--- src/rtl/branch_operand_if.sv ---
// Branch operand bus: pipeline sources and comparator feedback in, operands/control/stats out.
interface branch_operand_if #(
   parameter int CNT_W = 16
);
   logic              id_beq;
   logic              id_bne;
   logic [4:0]        id_rs;
   logic [4:0]        id_rt;
   logic [31:0]       rf_rs_data;
   logic [31:0]       rf_rt_data;
   logic              ex_regwrite;
   logic              ex_memread;
   logic [4:0]        ex_rd;
   logic              mem_regwrite;
   logic              mem_memread;
   logic [4:0]        mem_rd;
   logic [31:0]       mem_alu_result;
   logic              wb_regwrite;
   logic [4:0]        wb_rd;
   logic [31:0]       wb_data;
   logic              cmp_equal;
   logic [31:0]       cbd;
   logic [31:0]       cad;
   logic              stall;
   logic              br_taken;
   logic              flush_if;
   logic              stall_err;
   logic [CNT_W-1:0]  br_count;
   logic [CNT_W-1:0]  taken_count;
   logic [CNT_W-1:0]  stall_count;

   modport master (
      output id_beq, id_bne, id_rs, id_rt, rf_rs_data, rf_rt_data,
             ex_regwrite, ex_memread, ex_rd, mem_regwrite, mem_memread, mem_rd,
             mem_alu_result, wb_regwrite, wb_rd, wb_data, cmp_equal,
      input  cbd, cad, stall, br_taken, flush_if, stall_err,
             br_count, taken_count, stall_count
   );

   modport slave (
      input  id_beq, id_bne, id_rs, id_rt, rf_rs_data, rf_rt_data,
             ex_regwrite, ex_memread, ex_rd, mem_regwrite, mem_memread, mem_rd,
             mem_alu_result, wb_regwrite, wb_rd, wb_data, cmp_equal,
      output cbd, cad, stall, br_taken, flush_if, stall_err,
             br_count, taken_count, stall_count
   );
endinterface

--- src/rtl/branch_operand_unit.sv ---
// ID-stage branch operand forwarding, hazard stall, beq/bne resolution and statistics.
module branch_operand_unit #(
   parameter int CNT_W     = 16,
   parameter int MAX_STALL = 3
) (
   input  logic              clk,
   input  logic              rst_n,
   branch_operand_if.slave   bus
);
   typedef enum logic {IDLE = 1'b0, HOLD = 1'b1} state_t;

   localparam logic [CNT_W-1:0] CNT_ONE  = CNT_W'(1);
   localparam logic [2:0]       HOLD_ONE = 3'd1;
   localparam logic [2:0]       STALL_LIM = 3'(MAX_STALL);

   state_t           state_q, state_d;
   logic [2:0]       hold_cnt_q, hold_cnt_d;
   logic             stall_err_q, stall_err_d;
   logic [CNT_W-1:0] br_cnt_q, br_cnt_d;
   logic [CNT_W-1:0] taken_cnt_q, taken_cnt_d;
   logic [CNT_W-1:0] stall_cnt_q, stall_cnt_d;

   logic             is_br, haz, resolve, taken;
   logic [31:0]      cbd, cad;

   function automatic logic src_hit(input logic [4:0] r, input logic [4:0] rs,
                                    input logic [4:0] rt);
      return (r != 5'd0) && ((r == rs) || (r == rt));
   endfunction

   // Non-load MEM results beat WB; loads in MEM are never forwarded (they stall instead).
   function automatic logic [31:0] fwd(input logic [4:0] r, input logic [31:0] rf,
                                       input logic mem_wr, input logic mem_ld,
                                       input logic [4:0] mem_rd, input logic [31:0] mem_val,
                                       input logic wb_wr, input logic [4:0] wb_rd,
                                       input logic [31:0] wb_val);
      if (r == 5'd0)                          return 32'd0;
      else if (mem_wr && !mem_ld && mem_rd == r) return mem_val;
      else if (wb_wr && wb_rd == r)           return wb_val;
      else                                    return rf;
   endfunction

   function automatic logic [CNT_W-1:0] sat_inc(input logic [CNT_W-1:0] v);
      return (&v) ? v : v + CNT_ONE;
   endfunction

   // Hazard detection, operand selection and same-cycle branch resolution.
   always_comb begin
      is_br   = bus.id_beq | bus.id_bne;
      haz     = is_br & ((bus.ex_regwrite & src_hit(bus.ex_rd, bus.id_rs, bus.id_rt))
                       | (bus.mem_regwrite & bus.mem_memread
                          & src_hit(bus.mem_rd, bus.id_rs, bus.id_rt)));
      resolve = is_br & ~haz;
      taken   = resolve & (bus.id_beq ? bus.cmp_equal : ~bus.cmp_equal);
      cbd     = fwd(bus.id_rs, bus.rf_rs_data, bus.mem_regwrite, bus.mem_memread,
                    bus.mem_rd, bus.mem_alu_result, bus.wb_regwrite, bus.wb_rd, bus.wb_data);
      cad     = fwd(bus.id_rt, bus.rf_rt_data, bus.mem_regwrite, bus.mem_memread,
                    bus.mem_rd, bus.mem_alu_result, bus.wb_regwrite, bus.wb_rd, bus.wb_data);
   end

   // Stall-tracking FSM: counts consecutive stall cycles of the branch held in ID.
   always_comb begin
      state_d     = state_q;
      hold_cnt_d  = hold_cnt_q;
      stall_err_d = stall_err_q;
      case (state_q)
         IDLE: begin
            if (haz) begin
               state_d    = HOLD;
               hold_cnt_d = HOLD_ONE;
            end
         end
         HOLD: begin
            if (haz) begin
               hold_cnt_d = (&hold_cnt_q) ? hold_cnt_q : hold_cnt_q + HOLD_ONE;
            end else begin
               // Covers both a resolved branch and one that left ID unresolved.
               state_d    = IDLE;
               hold_cnt_d = 3'd0;
            end
         end
         default: begin
            state_d    = IDLE;
            hold_cnt_d = 3'd0;
         end
      endcase
      if (hold_cnt_d >= STALL_LIM) stall_err_d = 1'b1;
   end

   // Saturating statistics.
   always_comb begin
      br_cnt_d    = resolve ? sat_inc(br_cnt_q)    : br_cnt_q;
      taken_cnt_d = taken   ? sat_inc(taken_cnt_q) : taken_cnt_q;
      stall_cnt_d = haz     ? sat_inc(stall_cnt_q) : stall_cnt_q;
   end

   // State and statistics registers.
   always_ff @(posedge clk or negedge rst_n) begin
      if (!rst_n) begin
         state_q     <= IDLE;
         hold_cnt_q  <= 3'd0;
         stall_err_q <= 1'b0;
         br_cnt_q    <= '0;
         taken_cnt_q <= '0;
         stall_cnt_q <= '0;
      end else begin
         state_q     <= state_d;
         hold_cnt_q  <= hold_cnt_d;
         stall_err_q <= stall_err_d;
         br_cnt_q    <= br_cnt_d;
         taken_cnt_q <= taken_cnt_d;
         stall_cnt_q <= stall_cnt_d;
      end
   end

   assign bus.cbd         = cbd;
   assign bus.cad         = cad;
   assign bus.stall       = haz;
   assign bus.br_taken    = taken;
   assign bus.flush_if    = taken;
   assign bus.stall_err   = stall_err_q;
   assign bus.br_count    = br_cnt_q;
   assign bus.taken_count = taken_cnt_q;
   assign bus.stall_count = stall_cnt_q;
endmodule

--- src/flat_wrapper.sv ---
// flat-port wrapper written by rule: the top's interface ports become plain ports
module branch_operand_unit_flat 
#(
   parameter int CNT_W     = 16,
   parameter int MAX_STALL = 3
)
  (clk, rst_n, bus_id_beq, bus_id_bne, bus_id_rs, bus_id_rt, bus_rf_rs_data, bus_rf_rt_data, bus_ex_regwrite, bus_ex_memread, bus_ex_rd, bus_mem_regwrite, bus_mem_memread, bus_mem_rd, bus_mem_alu_result, bus_wb_regwrite, bus_wb_rd, bus_wb_data, bus_cmp_equal, bus_cbd, bus_cad, bus_stall, bus_br_taken, bus_flush_if, bus_stall_err, bus_br_count, bus_taken_count, bus_stall_count);
  branch_operand_if #(.CNT_W(CNT_W)) bus_i ();
  input  logic clk;
  input  logic rst_n;
  input wire logic [$bits(bus_i.id_beq)-1:0] bus_id_beq;
  input wire logic [$bits(bus_i.id_bne)-1:0] bus_id_bne;
  input wire logic [$bits(bus_i.id_rs)-1:0] bus_id_rs;
  input wire logic [$bits(bus_i.id_rt)-1:0] bus_id_rt;
  input wire logic [$bits(bus_i.rf_rs_data)-1:0] bus_rf_rs_data;
  input wire logic [$bits(bus_i.rf_rt_data)-1:0] bus_rf_rt_data;
  input wire logic [$bits(bus_i.ex_regwrite)-1:0] bus_ex_regwrite;
  input wire logic [$bits(bus_i.ex_memread)-1:0] bus_ex_memread;
  input wire logic [$bits(bus_i.ex_rd)-1:0] bus_ex_rd;
  input wire logic [$bits(bus_i.mem_regwrite)-1:0] bus_mem_regwrite;
  input wire logic [$bits(bus_i.mem_memread)-1:0] bus_mem_memread;
  input wire logic [$bits(bus_i.mem_rd)-1:0] bus_mem_rd;
  input wire logic [$bits(bus_i.mem_alu_result)-1:0] bus_mem_alu_result;
  input wire logic [$bits(bus_i.wb_regwrite)-1:0] bus_wb_regwrite;
  input wire logic [$bits(bus_i.wb_rd)-1:0] bus_wb_rd;
  input wire logic [$bits(bus_i.wb_data)-1:0] bus_wb_data;
  input wire logic [$bits(bus_i.cmp_equal)-1:0] bus_cmp_equal;
  output wire logic [$bits(bus_i.cbd)-1:0] bus_cbd;
  output wire logic [$bits(bus_i.cad)-1:0] bus_cad;
  output wire logic [$bits(bus_i.stall)-1:0] bus_stall;
  output wire logic [$bits(bus_i.br_taken)-1:0] bus_br_taken;
  output wire logic [$bits(bus_i.flush_if)-1:0] bus_flush_if;
  output wire logic [$bits(bus_i.stall_err)-1:0] bus_stall_err;
  output wire logic [$bits(bus_i.br_count)-1:0] bus_br_count;
  output wire logic [$bits(bus_i.taken_count)-1:0] bus_taken_count;
  output wire logic [$bits(bus_i.stall_count)-1:0] bus_stall_count;
  assign bus_i.id_beq = bus_id_beq;
  assign bus_i.id_bne = bus_id_bne;
  assign bus_i.id_rs = bus_id_rs;
  assign bus_i.id_rt = bus_id_rt;
  assign bus_i.rf_rs_data = bus_rf_rs_data;
  assign bus_i.rf_rt_data = bus_rf_rt_data;
  assign bus_i.ex_regwrite = bus_ex_regwrite;
  assign bus_i.ex_memread = bus_ex_memread;
  assign bus_i.ex_rd = bus_ex_rd;
  assign bus_i.mem_regwrite = bus_mem_regwrite;
  assign bus_i.mem_memread = bus_mem_memread;
  assign bus_i.mem_rd = bus_mem_rd;
  assign bus_i.mem_alu_result = bus_mem_alu_result;
  assign bus_i.wb_regwrite = bus_wb_regwrite;
  assign bus_i.wb_rd = bus_wb_rd;
  assign bus_i.wb_data = bus_wb_data;
  assign bus_i.cmp_equal = bus_cmp_equal;
  assign bus_cbd = bus_i.cbd;
  assign bus_cad = bus_i.cad;
  assign bus_stall = bus_i.stall;
  assign bus_br_taken = bus_i.br_taken;
  assign bus_flush_if = bus_i.flush_if;
  assign bus_stall_err = bus_i.stall_err;
  assign bus_br_count = bus_i.br_count;
  assign bus_taken_count = bus_i.taken_count;
  assign bus_stall_count = bus_i.stall_count;
  branch_operand_unit #(.CNT_W(CNT_W), .MAX_STALL(MAX_STALL)) u_core (.clk(clk), .rst_n(rst_n), .bus(bus_i));
endmodule
--- config.mk ---
export PLATFORM = asap7
export DESIGN_NAME = branch_operand_unit_flat
export DESIGN_NICKNAME = d
export VERILOG_FILES = /design/src/rtl/branch_operand_if.sv /design/src/rtl/branch_operand_unit.sv /design/src/flat_wrapper.sv
export SDC_FILE = /design/constraint.sdc
export NUM_CORES = 1
export LEC_CHECK = 0
export ABC_AREA = 1
export BUFFER_PORTS_ARGS = -buffer_cell BUFx2_ASAP7_75t_R
export CAP_MARGIN = 5
export CORE_MARGIN = 0.75
export CORE_UTILIZATION = 45
export CORNER = BC
export DETAILED_ROUTE_END_ITERATION = 10
export MAX_ROUTING_LAYER = M5
export PLACE_DENSITY = 0.84
export SYNTH_ARGS = -nofsm -noshare
export SYNTH_HDL_FRONTEND = slang
export SYNTH_SLANG_ARGS = --single-unit
--- constraint.sdc ---
# times in ps, capacitances in fF
create_clock -name clk -period 310 [get_ports clk]
set_input_delay 15.5 -clock clk [delete_from_list [all_inputs] [get_ports clk]]
set_output_delay 15.5 -clock clk [all_outputs]
set_load 1 [all_outputs]
==> results of run 1 <==
==> what timing repair did <==
| action | 4_1_cts | 5_1_grt |
|---|---|---|
| hold buffers | 0 | 1 |
| resized for setup | 0 | 0 |
| endpoints found under the hold margin | 0 | 1 |
==> registers in the layout (all words and copies together), names as in the netlist <==
signal	flops
u_core.bus.br_count	16
u_core.bus.stall_count	16
u_core.bus.stall_err	1
u_core.bus.taken_count	16
u_core.hold_cnt_q	3
u_core.state_q	1
==> final cells by class <==
type	instances	area, sq um	area share (%)
timing repair buffer	290	21.6	18.9
sequential	53	20.1	17.6
tap	104	3.03	2.65
multi-input combinational	545	60.2	52.6
clock buffer	5	0.510	0.446
tie	53	2.32	2.03
inverter	133	5.92	5.17
clock inverter	3	0.773	0.675
==> layer usage <==
layer | up-vias | global-route usage, % | wire length (um)
M1 | 3025 | - | -
M2 | 4000 | 24.8 | 765
M3 | 536 | 21.3 | 1020
M4 | 153 | 4.15 | 319
M5 | 0 | 4.68 | 186
M6 | 0 | - | 0
M7 | - | - | 0
==> kinds of logic after synthesis <==
family	after synthesis	synth area share (%)
AND/OR/NAND/NOR	203	22.9
AO/OA/AOI/OAI	277	32.5
XOR/XNOR	65	11.7
flip-flops	53	22.4
other	1	0.0488
buffers and inverters	175	10.4
==> through the flow <==
| step | util, % | power [uW] |
|---|---|---|
| global route | 57.8 | 1510 |
| detailed placement | 57.1 | 1320 |
| CTS | 57.8 | 1460 |
| finish | 57.8 | 1460 |
| global placement | 57.1 | 1300 |
| floorplan | - | 1080 |
==> where the power goes <==
part | internal [uW] | switching (uW) | leakage [uW]
registers | 358 | 104 | 0.00601
logic | 439 | 409 | 0.0603
clock network | 49.6 | 98.5 | 0.000672
==> cell usage in the layout (no fill, tap or decap), drive strengths merged, types with 5 or more instances in the layout <==
cell       instances
BUF              295
AND3               9
NOR2              63
AOI21             82
OA21              67
NAND2             91
AND2              16
OAI21             43
XNOR2              9
INV              134
NAND3             11
XOR2              56
OR4                5
DFFASRHQN         53
AO21              82
TIEHI             53
==> worst min-delay path by stage <==
stage,start,to,cells past startpoint
after floorplan,rst_n,u_core.bus.br_count[0],0
after global placement,u_core.bus.stall_err,u_core.bus.stall_err,3
after detailed placement,u_core.bus.stall_err,u_core.bus.stall_err,3
after CTS,rst_n,u_core.bus.br_count[11],1
after global routing,rst_n,u_core.bus.br_count[11],2
final,rst_n,u_core.bus.br_count[11],2
==> impl_metrics.yaml, run 1 <==
detailed_routing:
  vias_per_cell: 6.50
  vias: 7714
  drc: 0
  post_drt_wl_per_cell_um: 1.93
  drtPass1Iterations: 3
  ant_nets: 0
  wl_um: 2290
  initialDrtViolationCount: 80
sta:
  fmax_ghz: 3.82
  worst_pin_slew_ps: 179
  rsz0062_at_grt: "no"
  timing.final.crit_share_pct: 84.4
  hold_viol: 0
  setup_viol: 0
  fin_crit_ps: 262
  fin_ws_ps: 48.5
  final_max_slew_viol_count: 0
  skew_ps: 4.04
  slew_headroom_pct: 44.2
  holdWs_ps: 8.83
  tns_ps: 0
layout:
  layout.nets: 1244
  drive_above_1_share_pct: 43.7
  diodes: 0
  final.fill_count: 1008
  final_area_sq_um: 114
  finalNonFillerCells: 1186
  synthToLayoutAreaGrowth_pct: 27.7
logic_synthesis:
  yosysTopAreaCellShare_pct: 22.4
  synth.largest_area_cell: "DFFASRHQNx1"
  syn_avg_cell_area_sq_um: 0.116
  synthTopCellsByCount: "128 x INVx1, 85 x NAND2x1, 82 x AO21x1, 82 x AOI21x1, 67 x OA21x2"
  synth_most_common_cell: "INVx1"
  syn_area_sq_um: 89.6
  ys_seq_area_share_pct: 22.4
  synth.area.top_cells: "DFFASRHQNx1 22%, AOI21x1 11%, XOR2x2 9.8%, NAND2x1 8.3%, AO21x1 8.0%"
  synth_async_sr_flop_share_pct: 100
  synth-main-ff-cell: "DFFASRHQNx1"
  yosysWarningCount: 1
  ys_ff_latch: 53
  synthCells: 774
  synth.distinct_cells: 34
critical_path:
  critical_path_class: "reg -> reg"
  regToRegStartpoint: "u_core.bus.br_count[0]"
  crit_fanout: 15
  endpoint: "u_core.bus.br_count[5]"
  cp-startpoint: "u_core.bus.br_count[0]"
  cp.arrival_ps: 294
  path_buf_inv: 0
  cpMaxStageDelayCell: "DFFASRHQNx1"
  startpoint_type: "flip-flop"
  path_depth: 10
  critPathMaxStageDelay_ps: 63
  crit_chain: "NOR2x2, NAND2x2, NOR3x2, NAND3x2, NOR2x1, NAND2x1, NOR2x2, NAND2x2, AOI21x1, NOR2x1"
  endpoint_kind: "flip-flop"
  critPathRequiredTime_ps: 342
  crit_family: "simple AND/OR/NAND/NOR gates"
  r2r_end: "u_core.bus.br_count[5]"
  r2r_cells: 10
  reg2reg_setup_slack_ps: 48
power:
  ir_worst_vdd_v: 0.00426
  powerDensity_nw_per_um2: 12700
  power.leakage_uw: 0.0670
hold_path:
  hold_class: "in -> async"
floorplan:
  die_w_um: 15.6
  core_area_sq_um: 198
  io_pins: 279
  dieHeight_um: 15.6
  placementRows: 52
  die_area_sq_um: 244
  start_util_pct: 45.3
placement:
  pre_cts_slack_ps: 55.0
  place_congestion: 0.620
  hpwl_um: 1840
  io_buffers: 277
  place_area_sq_um: 113
  dp_cells: 1177
run:
  maxCapViolCount: 0
grt:
  grt_usage_pct: 14.5
  grt_pass1_wl_um: 3590
  grt_max_degree: 65
  grt.overflow.total: 0
  grt_pass1_vias: 7471
status:
  status: "finished, final reports clean"
cts:
  clk_latency_ps: 46
  htree_levels: 2
  path_clk_slew_ps: 26
  cts-root-buf: "BUFx4"
  cts_setup_buffers: 0
  cts_tree: "built"
  cts_buffers: 5
  numClockSinks: 53
  clockBufferDepth: 2
Note: power is estimated with default switching activity, not from simulation.
==> run 2: changes to the inputs <==
--- a/config.mk
+++ b/config.mk
@@ -13,7 +13,7 @@
 export CORNER = BC
 export DETAILED_ROUTE_END_ITERATION = 10
 export MAX_ROUTING_LAYER = M5
-export PLACE_DENSITY = 0.84
+export PLACE_DENSITY = 0.87
 export SYNTH_ARGS = -nofsm -noshare
 export SYNTH_HDL_FRONTEND = slang
 export SYNTH_SLANG_ARGS = --single-unit
==> constraint.sdc (replaced) <==
# times in ps, capacitances in fF
create_clock -name clk -period 225 [get_ports clk]
set_input_delay 11.25 -clock clk [delete_from_list [all_inputs] [get_ports clk]]
set_output_delay 11.25 -clock clk [all_outputs]
set_load 1 [all_outputs]
==> impl_metrics.yaml, run 2 (synthesized netlist as in run 1, its figures left out) <==
layout:
  final_cell_mix: "278 x BUFx2, 128 x INVx1, 83 x NAND2x1"
  final.fill_count: 1016
  diodes: 0
  finalNonFillerCells: 1229
  multi_input_area_sq_um: 60.3
  ff_latch_area_sq_um: 20.1
  layout.nets: 1287
  final_common_cell: "BUFx2"
  drive_above_1_share_pct: 46.0
  synthToLayoutAreaGrowth_pct: 32.3
critical_path:
  reg2reg_setup_slack_ps: -0.006
  crit_chain: "NOR2x2, NAND2x2, NOR3x2, NAND3x2, NOR2x1, NAND2x1, NOR2x2, NAND2x2, BUFx6f, NAND3x1, NAND2x1"
  cp.arrival_ps: 256
  path_buf_inv: 1
  crit_fanout: 6
  critical_path_class: "reg -> reg"
  cpMaxStageDelayCell: "DFFASRHQNx1"
  crit_family: "simple AND/OR/NAND/NOR gates"
  critPathMaxStageDelay_ps: 52
  startpoint_type: "flip-flop"
  critPathRequiredTime_ps: 256
  endpoint_kind: "flip-flop"
grt:
  grt_max_degree: 54
  grt_usage_pct: 14.4
  grt.overflow.total: 0
  grt_pass1_wl_um: 3610
  grt_pass1_vias: 7519
floorplan:
  placementRows: 52
  start_util_pct: 45.3
  dieHeight_um: 15.6
  die_area_sq_um: 244
  io_pins: 279
  core_area_sq_um: 198
  die_w_um: 15.6
detailed_routing:
  vias: 8014
  initialDrtViolationCount: 100
  wl_m4_um: 359
  vias_per_cell: 6.52
  post_drt_wl_per_cell_um: 1.89
  ant_nets: 0
  drtPass1Iterations: 4
  m2_length_um: 735
  wl_um: 2330
  wl_m3_um: 1120
  drc: 0
sta:
  slew_headroom_pct: 55.4
  fmax_ghz: 4.44
  holdWs_ps: -2.68
  final_max_slew_viol_count: 0
  fin_ws_ps: -0.00633
  worst_pin_slew_ps: 143
  timing.final.crit_share_pct: 100
  hold_viol: 6
  rsz0062_at_grt: "yes"
  fin_crit_ps: 225
  setup_viol: 1
  skew_ps: 5.00
placement:
  hpwl_um: 1850
  place_congestion: 0.622
  io_buffers: 277
  dp_cells: 1198
cts:
  numClockSinks: 53
  path_clk_slew_ps: 25
  cts_buffers: 5
  clk_latency_ps: 46
  clockBufferDepth: 2
  cts_tree: "built"
  cts-root-buf: "BUFx4"
  htree_levels: 2
power:
  power.total_uw: 2080
  powerDensity_nw_per_um2: 17600
  power.leakage_uw: 0.0727
  ir_worst_vdd_v: 0.00733
status:
  status: "finished with violations"
  violations: "hold timing, setup timing"
hold_path:
  hold_class: "in -> async"
run:
  maxCapViolCount: 0
[run 2: layout make-up]
| cell class | count | area share, % |
|---|---|---|
| timing repair inverter | 1 | 0.0738 |
| sequential | 53 | 17.0 |
| clock buffer | 5 | 0.431 |
| inverter | 133 | 5.02 |
| clock inverter | 3 | 0.431 |
| tie | 53 | 1.96 |
| timing repair buffer | 332 | 21.7 |
| multi-input combinational | 545 | 50.9 |
| tap | 104 | 2.56 |
[run 2: layer usage]
metal	track usage (%)	share of wire [%]	up-vias
M1	-	-	3112
M2	25.4	32	4177
M3	22.6	48	603
M4	3.02	15	122
M5	2.91	4.9	0
M6	-	0	0
M7	-	0	-
[run 2: metrics by stage]
step	hold slack, ps	area [sq um]	setup WS [ps]	util, %	TNS, ps
after floorplan	-5.65	91.9	-12.1	-	-175
after global routing	3.09	119	-7.54	59.9	-87.1
final	-2.68	119	-0.00633	59.9	-0.00633
after global placement	43.6	115	-0.372	58.2	-0.518
after CTS	4.46	117	0.602	58.9	0
after detailed placement	44.5	115	-3.74	58.2	-17.2
[run 2: timing repair]
item / CTS / global route
endpoints found under the hold margin: 29 / 0
gates cloned: 0 / 2
hold buffers: 1 / 0
setup endpoints to repair: 14 / 27
resized for setup: 0 / 9
pin swaps: 1 / 17
setup buffers: 3 / 17
[run 2: power breakdown]
part	internal [uW]	switching, uW
Sequential	493	133
Clock	65.1	130
Combinational	663	600
Total	1220	864
[run 2: path summary, 6_finish.rpt]
check | from | to | cells after the start
hold / removal | rst_n | u_core.bus.br_count[12] | 3
min in group clk | bus_cmp_equal | u_core.bus.taken_count[10] | 5
max in group asynchronous | rst_n | u_core.bus.stall_count[8] | 3
setup / recovery | u_core.bus.br_count[1] | u_core.bus.br_count[7] | 11
setup reg to reg | u_core.bus.br_count[1] | u_core.bus.br_count[7] | 11
hold reg to reg | u_core.bus.stall_err | u_core.bus.stall_err | 3
[run 2: worst register-to-register path: cells and delay by family (launching register included)]
family	cells	stage delay (ps)
and+or+nand+nor	10	140
DFF	1	52
buffers and inverters	1	18
==> run 3: changes to the inputs <==
--- a/config.mk
+++ b/config.mk
@@ -14,6 +14,7 @@
 export DETAILED_ROUTE_END_ITERATION = 10
 export MAX_ROUTING_LAYER = M5
 export PLACE_DENSITY = 0.87
+export RECOVER_POWER = 25
 export SYNTH_ARGS = -nofsm -noshare
 export SYNTH_HDL_FRONTEND = slang
 export SYNTH_SLANG_ARGS = --single-unit
==> impl_metrics.yaml, run 3 (synthesized netlist as in run 1, its figures left out) <==
status:
  status: "finished with violations"
  violations: "setup timing"
cts:
  cts_buffers: 5
  path_clk_slew_ps: 27
  cts_tree: "built"
  numClockSinks: 53
  htree_levels: 2
  clockBufferDepth: 2
  clk_latency_ps: 46
  cts-root-buf: "BUFx4"
critical_path:
  crit_chain: "NOR2x2, NAND2x2, NOR3x2, NAND3x2, NOR2x1, NAND2x1, NOR2x2, NAND2x2, BUFx6f, NAND3x1, NAND2x1"
  path_buf_inv: 1
  startpoint_type: "flip-flop"
  critical_path_class: "reg -> reg"
  path_depth: 11
  crit_family: "simple AND/OR/NAND/NOR gates"
  cp.arrival_ps: 256
  cpMaxStageDelayCell: "DFFASRHQNx1"
  critPathRequiredTime_ps: 256
  r2r_cells: 11
  endpoint_kind: "flip-flop"
  critPathMaxStageDelay_ps: 52
  crit_fanout: 6
detailed_routing:
  ant_nets: 0
  m2_length_um: 735
  drc: 0
  vias: 8016
  vias_per_cell: 6.52
  wl_um: 2330
  initialDrtViolationCount: 100
  wl_m3_um: 1120
  post_drt_wl_per_cell_um: 1.89
  wl_m4_um: 359
  drtPass1Iterations: 4
sta:
  setup_viol: 1
  fmax_ghz: 4.44
  final_max_slew_viol_count: 0
  worst_pin_slew_ps: 193
  rsz0062_at_grt: "yes"
  fin_ws_ps: -0.00722
  holdWs_ps: 11.2
  timing.final.crit_share_pct: 100
  fin_crit_ps: 225
  skew_ps: 5.00
  slew_headroom_pct: 39.6
  hold_viol: 0
floorplan:
  die_w_um: 15.6
  core_area_sq_um: 198
  dieHeight_um: 15.6
  die_area_sq_um: 244
  io_pins: 279
  placementRows: 52
  start_util_pct: 45.3
hold_path:
  whs_path_depth: 5
  hold_class: "in -> reg"
layout:
  final_common_cell: "BUFx2"
  layout.nets: 1287
  finalNonFillerCells: 1229
  final_util_pct: 59.9
  final.fill_count: 1016
  multi_input_area_sq_um: 60.3
  diodes: 0
  ff_latch_area_sq_um: 20.1
  synthToLayoutAreaGrowth_pct: 32.3
  final_cell_mix: "279 x BUFx2, 128 x INVx1, 83 x NAND2x1"
  drive_above_1_share_pct: 46.0
run:
  maxCapViolCount: 0
grt:
  grt_pass1_vias: 7519
  grt_usage_pct: 14.4
  grt_max_degree: 54
  grt.overflow.total: 0
  grt_pass1_wl_um: 3610
power:
  power.total_uw: 2080
  ir_worst_vdd_v: 0.00733
  power.leakage_uw: 0.0727
  powerDensity_nw_per_um2: 17600
placement:
  dp_cells: 1198
  pre_cts_slack_ps: -3.74
  place_congestion: 0.622
  io_buffers: 277
  hpwl_um: 1850
## run 3: changes by cell type in the layout (fill, tap and decap cells not counted)
cell	previous run	this run
BUFx3	43	42
BUFx2	278	279
## run 3: tightest hold or removal path, stage by stage
cell and delay (ps):
BUFx2 10, XNOR2x2 19, NAND3x2 13, OAI21x1 12, OAI21x1 5
## run 3: final cells by class
cell class                      instances  share of cell area (%)
Tie cell                               53                    1.96
Clock buffer                            5                   0.431
Clock inverter                          3                   0.431
Inverter                              133                    5.02
Multi-Input combinational cell        545                    50.9
Sequential cell                        53                    17.0
Timing Repair inverter                  1                  0.0738
Timing Repair Buffer                  332                    21.6
Tap cell                              104                    2.56
## run 3: through the flow
stage | TNS (ps) | cell area [sq um]
CTS | 0 | 117
finish | -0.00722 | 118
floorplan | -175 | 91.9
global placement | -0.518 | 115
detailed placement | -17.2 | 115
global route | -87.1 | 118
## run 3: power by group
group,switching (uW),internal (uW),total (uW),leakage (uW)
sequential,133,493,626,0.00601
combinational,600,663,1260,0.0661
clock,130,65.1,195,0.000610
## run 3: final timing paths
path                                        startpoint                          to  slack (ps)
worst max-delay path            u_core.bus.br_count[1]      u_core.bus.br_count[7]      -0.007
worst max register to register  u_core.bus.br_count[1]      u_core.bus.br_count[7]      -0.007
min in group asynchronous                        rst_n     u_core.bus.br_count[12]          15
worst min register to register    u_core.bus.stall_err        u_core.bus.stall_err          47
worst min-delay path                     bus_cmp_equal  u_core.bus.taken_count[10]          11
max in group asynchronous                        rst_n   u_core.bus.stall_count[8]         166
## run 3: routing by layer
layer  share of wire [%]  track usage, %
M2                    32            25.4
M3                    48            22.6
M4                    15            3.02
M5                   4.9            2.91
M6                     0               -
M7                     0               -
## run 3: what timing repair did
| item | CTS | global route |
|---|---|---|
| endpoints found under the hold margin | 29 | 0 |
| resized for setup | 0 | 9 |
| setup endpoints to repair | 14 | 27 |
| hold buffers | 1 | 0 |
| setup buffers | 3 | 17 |
| gates cloned | 0 | 2 |
| pin swaps | 1 | 17 |
